`config.mk`:
```
export PLATFORM = asap7
export DESIGN_NAME = err_event_logger
export DESIGN_NICKNAME = d
export VERILOG_FILES = /design/src/rtl/err_log_pkg.sv /design/src/rtl/err_log_fifo.sv /design/src/rtl/err_event_logger.sv
export SDC_FILE = /design/constraint.sdc
export NUM_CORES = 2
export LEC_CHECK = 0
export ABC_AREA = 1
export BUFFER_PORTS_ARGS = -buffer_cell BUFx4_ASAP7_75t_R
export CORE_MARGIN = 1.5
export CORE_UTILIZATION = 50
export CORNER = WC
export DETAILED_ROUTE_END_ITERATION = 12
export PLACE_DENSITY = 0.68
export SKIP_LAST_GASP = 1
export SYNTH_ARGS = -nofsm -noshare
export SYNTH_HDL_FRONTEND = slang
export SYNTH_SLANG_ARGS = --single-unit
```
`constraint.sdc`:
```
# times in ps, capacitances in fF
create_clock -name i_clk -period 755 [get_ports i_clk]
set_input_delay 226.5 -clock i_clk [delete_from_list [all_inputs] [get_ports i_clk]]
set_output_delay 226.5 -clock i_clk [all_outputs]
set_load 2 [all_outputs]
```
`src/rtl/err_log_pkg.sv`:
```
// Shared constants, entry layout and helpers for the error event logger.
package err_log_pkg;

   localparam int unsigned ERRSIG_ID_num = 7;
   localparam int unsigned TS_W          = 32;
   localparam int unsigned CNT_W         = 16;
   localparam int unsigned SEL_W         = $clog2(ERRSIG_ID_num);

   localparam int unsigned ENTRY_TS_LSB  = 0;
   localparam int unsigned ENTRY_A_LSB   = ENTRY_TS_LSB + TS_W;
   localparam int unsigned ENTRY_B_LSB   = ENTRY_A_LSB + ERRSIG_ID_num;
   localparam int unsigned ENTRY_W       = ENTRY_B_LSB + ERRSIG_ID_num;

   localparam logic [CNT_W-1:0] CNT_MAX  = 16'hFFFF;

   typedef logic [ERRSIG_ID_num-1:0] err_vec_t;

   typedef struct packed {
      err_vec_t        edge_b;
      err_vec_t        edge_a;
      logic [TS_W-1:0] ts;
   } err_entry_t;

   // Saturating increment shared by all 16-bit counters
   function automatic logic [CNT_W-1:0] sat_inc(input logic [CNT_W-1:0] v);
      return (v == CNT_MAX) ? v : v + CNT_W'(1);
   endfunction

endpackage

```
`src/rtl/err_log_fifo.sv`:
```
// Single-clock first-word-fall-through FIFO with registered head, flags and level.
module err_log_fifo #(
   parameter int unsigned WIDTH = 8,
   parameter int unsigned DEPTH = 64
) (
   input  logic                     i_clk,
   input  logic                     i_rst,
   input  logic                     wr_en,
   input  logic [WIDTH-1:0]         din,
   input  logic                     rd_en,
   output logic [WIDTH-1:0]         dout,
   output logic                     empty,
   output logic                     full,
   output logic [$clog2(DEPTH):0]   level
);

   localparam int unsigned AW = $clog2(DEPTH);
   localparam int unsigned LW = AW + 1;

   logic [WIDTH-1:0] mem [DEPTH];
   logic [AW-1:0]    wr_ptr;
   logic [AW-1:0]    rd_ptr;
   logic [AW-1:0]    rd_nxt;
   logic [LW-1:0]    level_d;
   logic             wr_ok;
   logic             rd_ok;

   // A full FIFO still accepts a write when the head is popped in the same cycle
   always_comb begin
      rd_ok   = rd_en && !empty;
      wr_ok   = wr_en && (!full || rd_en);
      rd_nxt  = rd_ptr + AW'(1);
      level_d = level;
      if (wr_ok && !rd_ok) begin
         level_d = level + LW'(1);
      end else if (rd_ok && !wr_ok) begin
         level_d = level - LW'(1);
      end
   end

   always_ff @(posedge i_clk) begin
      if (wr_ok) begin
         mem[wr_ptr] <= din;
      end
   end

   always_ff @(posedge i_clk) begin
      if (i_rst) begin
         wr_ptr <= '0;
         rd_ptr <= '0;
         level  <= '0;
         empty  <= 1'b1;
         full   <= 1'b0;
         dout   <= '0;
      end else begin
         if (wr_ok) begin
            wr_ptr <= wr_ptr + AW'(1);
         end
         if (rd_ok) begin
            rd_ptr <= rd_nxt;
         end
         level <= level_d;
         empty <= (level_d == '0);
         full  <= (level_d == LW'(DEPTH));
         // Head register: bypass din into an empty/draining FIFO, else prefetch next slot
         if (wr_ok && (empty || (rd_ok && level == LW'(1)))) begin
            dout <= din;
         end else if (rd_ok && level > LW'(1)) begin
            dout <= mem[rd_nxt];
         end
      end
   end

endmodule

```
`src/rtl/err_event_logger.sv`:
```
// Timestamped rising-edge logger for the duplicated error vectors, with per-ID counters.
// Optional A/B disagreement detection is built when ERR_LOG_MISMATCH_EN is defined.
module err_event_logger
   import err_log_pkg::*;
#(
   parameter int unsigned FIFO_DEPTH   = 64
`ifdef ERR_LOG_MISMATCH_EN
 , parameter int unsigned MISMATCH_WIN = 16
`endif
) (
   input  logic                          i_clk,
   input  logic                          i_rst,
   input  logic [ERRSIG_ID_num-1:0]      error_A,
   input  logic [ERRSIG_ID_num-1:0]      error_B,
   input  logic                          i_ts_clr,
   input  logic                          i_cnt_clr,
   input  logic                          i_rd_en,
   output logic [ENTRY_W-1:0]            o_rd_data,
   output logic                          o_empty,
   output logic                          o_full,
   output logic [$clog2(FIFO_DEPTH):0]   o_level,
   output logic [CNT_W-1:0]              o_ovf_cnt,
   input  logic [SEL_W-1:0]              i_cnt_sel,
   output logic [CNT_W-1:0]              o_cnt_A,
   output logic [CNT_W-1:0]              o_cnt_B,
   output logic [ERRSIG_ID_num-1:0]      o_mismatch
);

   err_vec_t                              err_a_d;
   err_vec_t                              err_b_d;
   err_vec_t                              edge_a;
   err_vec_t                              edge_b;
   logic [TS_W-1:0]                       ts_q;
   err_entry_t                            entry_d;
   err_entry_t                            entry_q;
   logic                                  entry_vld_q;
   logic                                  drop;
   logic [CNT_W-1:0]                      ovf_d;
   logic [ERRSIG_ID_num-1:0][CNT_W-1:0]   cnt_a_q;
   logic [ERRSIG_ID_num-1:0][CNT_W-1:0]   cnt_b_q;
   logic [ERRSIG_ID_num-1:0][CNT_W-1:0]   cnt_a_d;
   logic [ERRSIG_ID_num-1:0][CNT_W-1:0]   cnt_b_d;
   logic [CNT_W-1:0]                      cnt_a_sel;
   logic [CNT_W-1:0]                      cnt_b_sel;

   // Edge detect, entry build and overflow accounting
   always_comb begin
      edge_a         = error_A & ~err_a_d;
      edge_b         = error_B & ~err_b_d;
      entry_d.edge_b = edge_b;
      entry_d.edge_a = edge_a;
      entry_d.ts     = ts_q;
      drop           = entry_vld_q && o_full && !i_rd_en;
      ovf_d          = o_ovf_cnt;
      if (i_cnt_clr) begin
         ovf_d = '0;
      end else if (drop) begin
         ovf_d = sat_inc(o_ovf_cnt);
      end
   end

   // Per-ID counters; clear takes priority over a coincident edge
   always_comb begin
      cnt_a_sel = '0;
      cnt_b_sel = '0;
      for (int i = 0; i < ERRSIG_ID_num; i++) begin
         cnt_a_d[i] = cnt_a_q[i];
         cnt_b_d[i] = cnt_b_q[i];
         if (i_cnt_clr) begin
            cnt_a_d[i] = '0;
            cnt_b_d[i] = '0;
         end else begin
            if (edge_a[i]) begin
               cnt_a_d[i] = sat_inc(cnt_a_q[i]);
            end
            if (edge_b[i]) begin
               cnt_b_d[i] = sat_inc(cnt_b_q[i]);
            end
         end
         if (i_cnt_sel == SEL_W'(i)) begin
            cnt_a_sel = cnt_a_q[i];
            cnt_b_sel = cnt_b_q[i];
         end
      end
   end

   always_ff @(posedge i_clk) begin
      if (i_rst) begin
         ts_q        <= '0;
         err_a_d     <= '0;
         err_b_d     <= '0;
         entry_q     <= '0;
         entry_vld_q <= 1'b0;
         cnt_a_q     <= '0;
         cnt_b_q     <= '0;
         o_ovf_cnt   <= '0;
         o_cnt_A     <= '0;
         o_cnt_B     <= '0;
      end else begin
         ts_q        <= i_ts_clr ? '0 : ts_q + TS_W'(1);
         err_a_d     <= error_A;
         err_b_d     <= error_B;
         entry_q     <= entry_d;
         entry_vld_q <= |{edge_a, edge_b};
         cnt_a_q     <= cnt_a_d;
         cnt_b_q     <= cnt_b_d;
         o_ovf_cnt   <= ovf_d;
         o_cnt_A     <= cnt_a_sel;
         o_cnt_B     <= cnt_b_sel;
      end
   end

   err_log_fifo #(
      .WIDTH (ENTRY_W),
      .DEPTH (FIFO_DEPTH)
   ) u_fifo (
      .i_clk (i_clk),
      .i_rst (i_rst),
      .wr_en (entry_vld_q),
      .din   (entry_q),
      .rd_en (i_rd_en),
      .dout  (o_rd_data),
      .empty (o_empty),
      .full  (o_full),
      .level (o_level)
   );

`ifdef ERR_LOG_MISMATCH_EN
   localparam int unsigned MM_W = $clog2(MISMATCH_WIN + 1);

   logic [ERRSIG_ID_num-1:0][MM_W-1:0] mm_cnt_q;
   logic [ERRSIG_ID_num-1:0][MM_W-1:0] mm_cnt_d;
   err_vec_t                           mm_flag_d;

   // Run-length of A/B disagreement per ID; flag is sticky once the window is reached
   always_comb begin
      for (int i = 0; i < ERRSIG_ID_num; i++) begin
         mm_cnt_d[i]  = '0;
         mm_flag_d[i] = o_mismatch[i];
         if (i_cnt_clr) begin
            mm_flag_d[i] = 1'b0;
         end else if (error_A[i] != error_B[i]) begin
            mm_cnt_d[i] = (mm_cnt_q[i] == MM_W'(MISMATCH_WIN)) ? mm_cnt_q[i]
                                                              : mm_cnt_q[i] + MM_W'(1);
            if (mm_cnt_d[i] == MM_W'(MISMATCH_WIN)) begin
               mm_flag_d[i] = 1'b1;
            end
         end
      end
   end

   always_ff @(posedge i_clk) begin
      if (i_rst) begin
         mm_cnt_q   <= '0;
         o_mismatch <= '0;
      end else begin
         mm_cnt_q   <= mm_cnt_d;
         o_mismatch <= mm_flag_d;
      end
   end
`else
   assign o_mismatch = '0;
`endif

endmodule

```
Word-level counts from Yosys, hierarchy flattened
Memory sizes are Yosys's and may differ from the RTL's.
Index checks and enable logic that the tools add are counted.
{"block": "totals", "out_inout_bits": 110, "input_bits": 22, "regBits": 432, "ram_bits": 2944, "mem_count": 1, "elab_cells": 151}
{"block": "classes", "n_addsub": 20, "n_reduce_logical": 37, "order_cmp": 1, "n_eq_ne": 23, "n_mux": 20, "bitwise_logic": 19}
{"name": "u_fifo.mem", "words": 64, "word_bits": 46, "read_ports": 1, "rd_ports_with_merged_regs": 0, "write_ports": 1, "line_no": "err_log_fifo.sv:20", "source": "logic [WIDTH-1:0] mem [DEPTH];"}
{"cell": "16-bit by 1-bit adder with 16-bit output (second input constant)", "n": 15}
{"cell": "16-bit == test (second input constant)", "n": 15}
{"cell": "16-bit two-way mux", "n": 14}
{"cell": "46-bit two-way mux", "n": 2}
{"cell": "32-bit by 1-bit adder with 32-bit output (second input constant)", "n": 1}
{"cell": "2-bit AND reduction", "n": 15}
{"cell": "1-bit inverter", "n": 15}
{"cell": "7-bit AND", "n": 2}
{"cell": "7-bit two-way mux", "n": 2}
{"cell": "7-bit inverter", "n": 2}
{"cell": "14-bit OR reduction", "n": 1}
{"cell": "6-bit by 1-bit adder with 6-bit output (second input constant)", "n": 2}
{"cell": "3-bit == test (second input constant)", "n": 3}
{"cell": "1-bit logical AND", "n": 9}
{"cell": "7-bit by 1-bit adder with 7-bit output (second input constant)", "n": 1}
{"cell": "7-bit by 1-bit == test with 1-bit output (second input constant)", "n": 1}
{"cell": "7-bit == test (second input constant)", "n": 1}
{"cell": "7-bit by 1-bit > comparator with 1-bit output (second input constant)", "n": 1}
{"cell": "7-bit logical NOT", "n": 1}
{"cell": "7-bit by 1-bit subtractor with 7-bit output (second input constant)", "n": 1}
{"cell": "3-bit by 2-bit == test with 1-bit output (second input constant)", "n": 2}
{"cell": "1-bit logical NOT", "n": 5}
{"cell": "2-bit OR reduction", "n": 2}
{"cell": "3-bit by 1-bit == test with 1-bit output (second input constant)", "n": 1}
{"cell": "4 further kinds", "n": 6}

Longest topological paths before layout
{"block": "logic_depth", "ltp_word": 8, "mapped_depth": 13}

Hierarchy
From an unflattened synthesis, not the netlist that was laid out.
{"block": "hier_totals", "cells_unflattened": 16963, "hier_area_um2": 2300.666}
{"mod": "err_log_fifo", "area_per_inst_um2": 2002.957, "seq_area_each_um2": 878.008, "instances": 1, "cells_each": 14555}
{"mod": "err_event_logger", "area_per_inst_um2": 297.709, "seq_area_each_um2": 106.434, "instances": 1, "cells_each": 2408}

Worst setup path after synthesis
No wires, ideal clock.
{"block": "synth_timing", "path_kind": "in2reg", "startpoint": "in i_rd_en", "endpoint": "mem u_fifo.mem[33][10] in the netlist's numbering", "path_buffers": 4, "setup_slack_ps": 131.5, "t_arrival_ps": 595.2, "path_stages": 11, "cell_sequence": "INVx1 -> AO21x1 -> BUFx2 -> NOR2x1 -> AND3x1 -> BUFx3 -> NAND2x1 -> BUFx2 -> BUFx2 -> NAND2x1 -> OA21x2"}
{"block": "synth_between", "elab_chain_len": 4}
{"item": "start, declared", "line_no": "err_event_logger.sv:17", "source": "input logic i_rd_en,"}
{"item": "1-bit logical OR", "line_no": "err_log_fifo.sv:31", "source": "wr_ok = wr_en && (!full || rd_en);"}
{"item": "1-bit logical AND", "line_no": "err_log_fifo.sv:31"}
{"item": "1-bit two-way mux", "line_no": "err_log_fifo.sv:42", "source": "if (wr_ok) begin"}
{"item": "1-bit two-way mux (not written as such)", "line_no": "err_log_fifo.sv:43", "source": "mem[wr_ptr] <= din;"}
{"item": "end, declared", "line_no": "err_log_fifo.sv:20"}
No other way between the ends.

Final worst setup path
{"block": "layout_timing", "startpoint": "reg u_fifo.rd_ptr[1]", "endpoint": "reg u_fifo.dout[21]"}
{"block": "layout_between", "elab_chain_len": 4}
{"item": "start, declared", "line_no": "err_log_fifo.sv:22", "source": "logic [AW-1:0] rd_ptr;"}
{"item": "start signal, assigned", "line_no": "err_log_fifo.sv:60", "source": "rd_ptr <= rd_nxt;"}
{"item": "6-bit by 1-bit adder with 6-bit output", "line_no": "err_log_fifo.sv:32", "source": "rd_nxt = rd_ptr + AW'(1);"}
{"item": "memory read 64 x 46 bit"}
{"item": "46-bit two-way mux", "line_no": "err_log_fifo.sv:68", "source": "end else if (rd_ok && level > LW'(1)) begin"}
{"item": "46-bit two-way mux", "line_no": "err_log_fifo.sv:66", "source": "if (wr_ok && (empty || (rd_ok && level == LW'(1)))) begin"}
{"item": "end signal, assigned", "line_no": "err_log_fifo.sv:67", "source": "dout <= din;"}
{"item": "end signal, assigned", "line_no": "err_log_fifo.sv:69", "source": "dout <= mem[rd_nxt];"}
{"item": "end, declared", "line_no": "err_log_fifo.sv:11", "source": "output logic [WIDTH-1:0] dout,"}
No other way between the ends. The select of a mux whose other input is x is not followed.
A chain may end at the register's enable or synchronous reset.

==> out/results.tsv <==
metric	value	unit
p_leak	33700	nW
ys_seq_area_share	40.4	%
m4_usage	2.84	%
h-tree-depth	4	
avgSynthCellArea	0.126	sq um
gr-usage-m3	28.6	%
netlist_area	0.00244	sq mm
post_cts_resized	0	
grt_pass1_wl	87400	um
max_freq	1390	MHz
critPathSlowestCell	BUFx3	
wl_per_cell	3.08	um
ioPinCount	132	
hold_violations	0	
die_w	72.8	um
pwr-share-seq	46.9	%
min-delay-start	ts_q[11]$_SDFF_PP0_	
finalWirelength	60900	um
diodes	0	
path_clk_slew	26	ps
status	complete, no violations	
cts_max_path_buffers	4	
gp_congestion	0.591	
rsz0062_at_grt	no	
layout_common_cells	NAND2x1, DFFHQNx1, INVx1, NOR2x1, AO21x1	
crit_buf_inv	3	
dp_hpwl	41500	um
drv_cap	0	
cts_tree	built	
max_slew_margin	11.4	%
r2r_start	u_fifo.rd_ptr[1]$_SDFFE_PP0P_	
cp.arrival	863	ps
clk_latency	184	ps
postSynthCellCount	19300	
power.share.clock	41.7	%
switching_share	24.2	%
drtIter0Drc	3127	
whs	76.0	ps
cts-buffers-inserted	194	
synth_warnings	1	
start_kind	flip-flop	
crit_chain	BUFx6f, BUFx6f, BUFx3, NAND3x1, NAND2x1, OAI21x1, AOI21x1, OAI21x1, AOI21x1, OAI21x1, AOI21x1	
drive_above_1_share	16.3	%
numPortBuffers	124	
period_needed	722	ps
p_switching	2.29	mW
rows	258	
powerDensity	3700	mW/mm^2
grt_use_total	13.3	%
final_common_cell	NAND2x1	
setup_viol	0	
end_kind	flip-flop	
vias	163000	
max_stage_delay	125	ps
crit_required	896	ps
busiest_layer	M2	
grt_max_degree	72	
ant_nets	0	
crit_family	buffers and inverters	
m2_usage	31.5	%
combPwrFrac	11.4	%
fin_area	0.00256	sq mm
slew_viol_final	0	
core_area	0.00486	sq mm
postCtsSetupRepairBufs	0	
grt_pass1_vias	139000	
post-route-period-util	95.6	%
critPathLaunch	u_fifo.rd_ptr[1]$_SDFFE_PP0P_	
post_drt_via_cell_ratio	8.25	
finClkSkew	19.4	ps
critPathMaxFanout	50	
drc	0	
start_util	50.2	%
cts_sinks	3376	
critPathKind	flip-flop to flip-flop	
synth_seq_cells	3376	
hold_class	flip-flop to flip-flop	
fp.dieH	72.8	um
intPower	7.13	mW
area_delta_synth_final	4.90	%
synth.distinct_cells	41	
ir_worst_vdd	4.22	mV
dieArea	0.00530	sq mm
grt-ovfl-total	0	
tightest_slew	284	ps
placed_cell_area	0.00245	sq mm
nets	18900	
dr.pass1.iters	6	
cts_hold_buf	0	
root_buffer	BUFx16f	
## kinds of logic (layout without fill, tap and decap cells)
group | count (synthesis) | after routing | synth area share (%)
buffers and inverters | 3758 | 3489 | 8.83
AOI/OAI and AO/OA | 5726 | 5726 | 25.4
and+or+nand+nor | 6341 | 6341 | 24.9
other | 1 | 7 | 0.00179
DFF | 3376 | 3376 | 40.4
xor gates and xnor gates | 73 | 73 | 0.480
## cell usage after synthesis (all sizes together)
library cell | number | area (sq um)
AND5 | 11 | 1.28
OR5 | 1 | 0.117
AO221 | 19 | 2.77
NOR3 | 10 | 1.60
NAND2 | 3347 | 293
AOI211 | 13 | 2.27
NAND3 | 703 | 113
OR2 | 8 | 0.700
AND4 | 18 | 1.84
OAI21 | 1238 | 144
AO21 | 1721 | 151
OA21 | 1380 | 141
AOI221 | 12 | 2.45
AO31 | 1 | 0.233
AND2 | 123 | 10.8
OAI22 | 557 | 81.2
OA22 | 12 | 1.75
OA221 | 1 | 0.233
AOI21 | 671 | 78.3
OR4 | 15 | 1.53
NOR2 | 1918 | 168
BUF | 1639 | 123
AND3 | 143 | 12.5
TIELO | 1 | 0.0437
XOR2 | 71 | 11.4
DFFHQN | 3376 | 984
OA211 | 20 | 2.33
AO22 | 14 | 1.84
INV | 2119 | 92.9
OR3 | 44 | 3.85
AOI22 | 67 | 9.77
XNOR2 | 2 | 0.321
## per-stage QoR
| step | cells | TNS, ps | total power, mW | worst slack, ps | utilization (%) |
|---|---|---|---|---|---|
| 2_1_floorplan | 19300 | 0 | 5.43 | 131 | - |
| 3_3_place_gp | 19400 | -148 | 5.64 | -13.3 | 50.4 |
| 3_5_place_dp | 19400 | -80.8 | 5.64 | -11.0 | 50.4 |
| 4_1_cts | 19800 | 0 | 9.45 | 58.7 | 52.6 |
| 5_1_grt | 19800 | 0 | 9.62 | 22.7 | 52.6 |
| 6_report | 19800 | 0 | 9.45 | 33.1 | 52.6 |
## flip-flops by register name (all words and copies together) (netlist names), 16 cells and up
register / flops
ts_q: 32
o_cnt_A: 16
cnt_b_q: 112
o_ovf_cnt: 16
u_fifo.dout: 46
o_cnt_B: 16
u_fifo.mem: 2944
entry_q: 46
cnt_a_q: 112
## per-layer routing
layer | routed length [um] | vias up
M2 | 22700 | 93200
M5 | 950 | 6
M3 | 30700 | 8600
M4 | 6500 | 632
M1 | - | 60800
M7 | 0 | -
M6 | 7 | 0
## path summary, 6_finish.rpt
| path | slack (ps) | depth (start not counted) | endpoint |
|---|---|---|---|
| setup / recovery | 33 | 11 | u_fifo.dout[21]$_SDFFE_PP0P_ |
| hold / removal | 76 | 1 | entry_q[11]$_SDFF_PP0_ |
| setup reg to reg | 33 | 11 | u_fifo.dout[21]$_SDFFE_PP0P_ |
| hold reg to reg | 76 | 1 | entry_q[11]$_SDFF_PP0_ |
## worst register-to-register path: cells and delay by family, from the launching register on
| family | cells | stage delay [ps] |
|---|---|---|
| flip-flops | 1 | 104 |
| AO/OA/AOI/OAI | 6 | 176 |
| AND/OR/NAND/NOR | 2 | 74 |
| buffers and inverters | 3 | 326 |
## power groups by stage
stage | registers, mW | clock network [mW] | logic, mW
detailed placement | 4.57 | 0 | 1.07
global route | 4.43 | 4.07 | 1.12
global placement | 4.57 | 0 | 1.07
CTS | 4.43 | 3.94 | 1.07
finish | 4.43 | 3.94 | 1.08
floorplan | 4.55 | 0 | 0.878
## layout make-up
| type | instances | area, sq um |
|---|---|---|
| Clock buffer | 314 | 103 |
| Multi-Input combinational cell | 12100 | 1240 |
| Fill cell | 24800 | 2300 |
| Clock inverter | 40 | 6.11 |
| Sequential cell | 3376 | 985 |
| Inverter | 2119 | 94.1 |
| Tap cell | 776 | 22.6 |
| Tie cell | 7 | 0.306 |
| Timing Repair Buffer | 1016 | 108 |
Power figures use the tool's default switching activity.
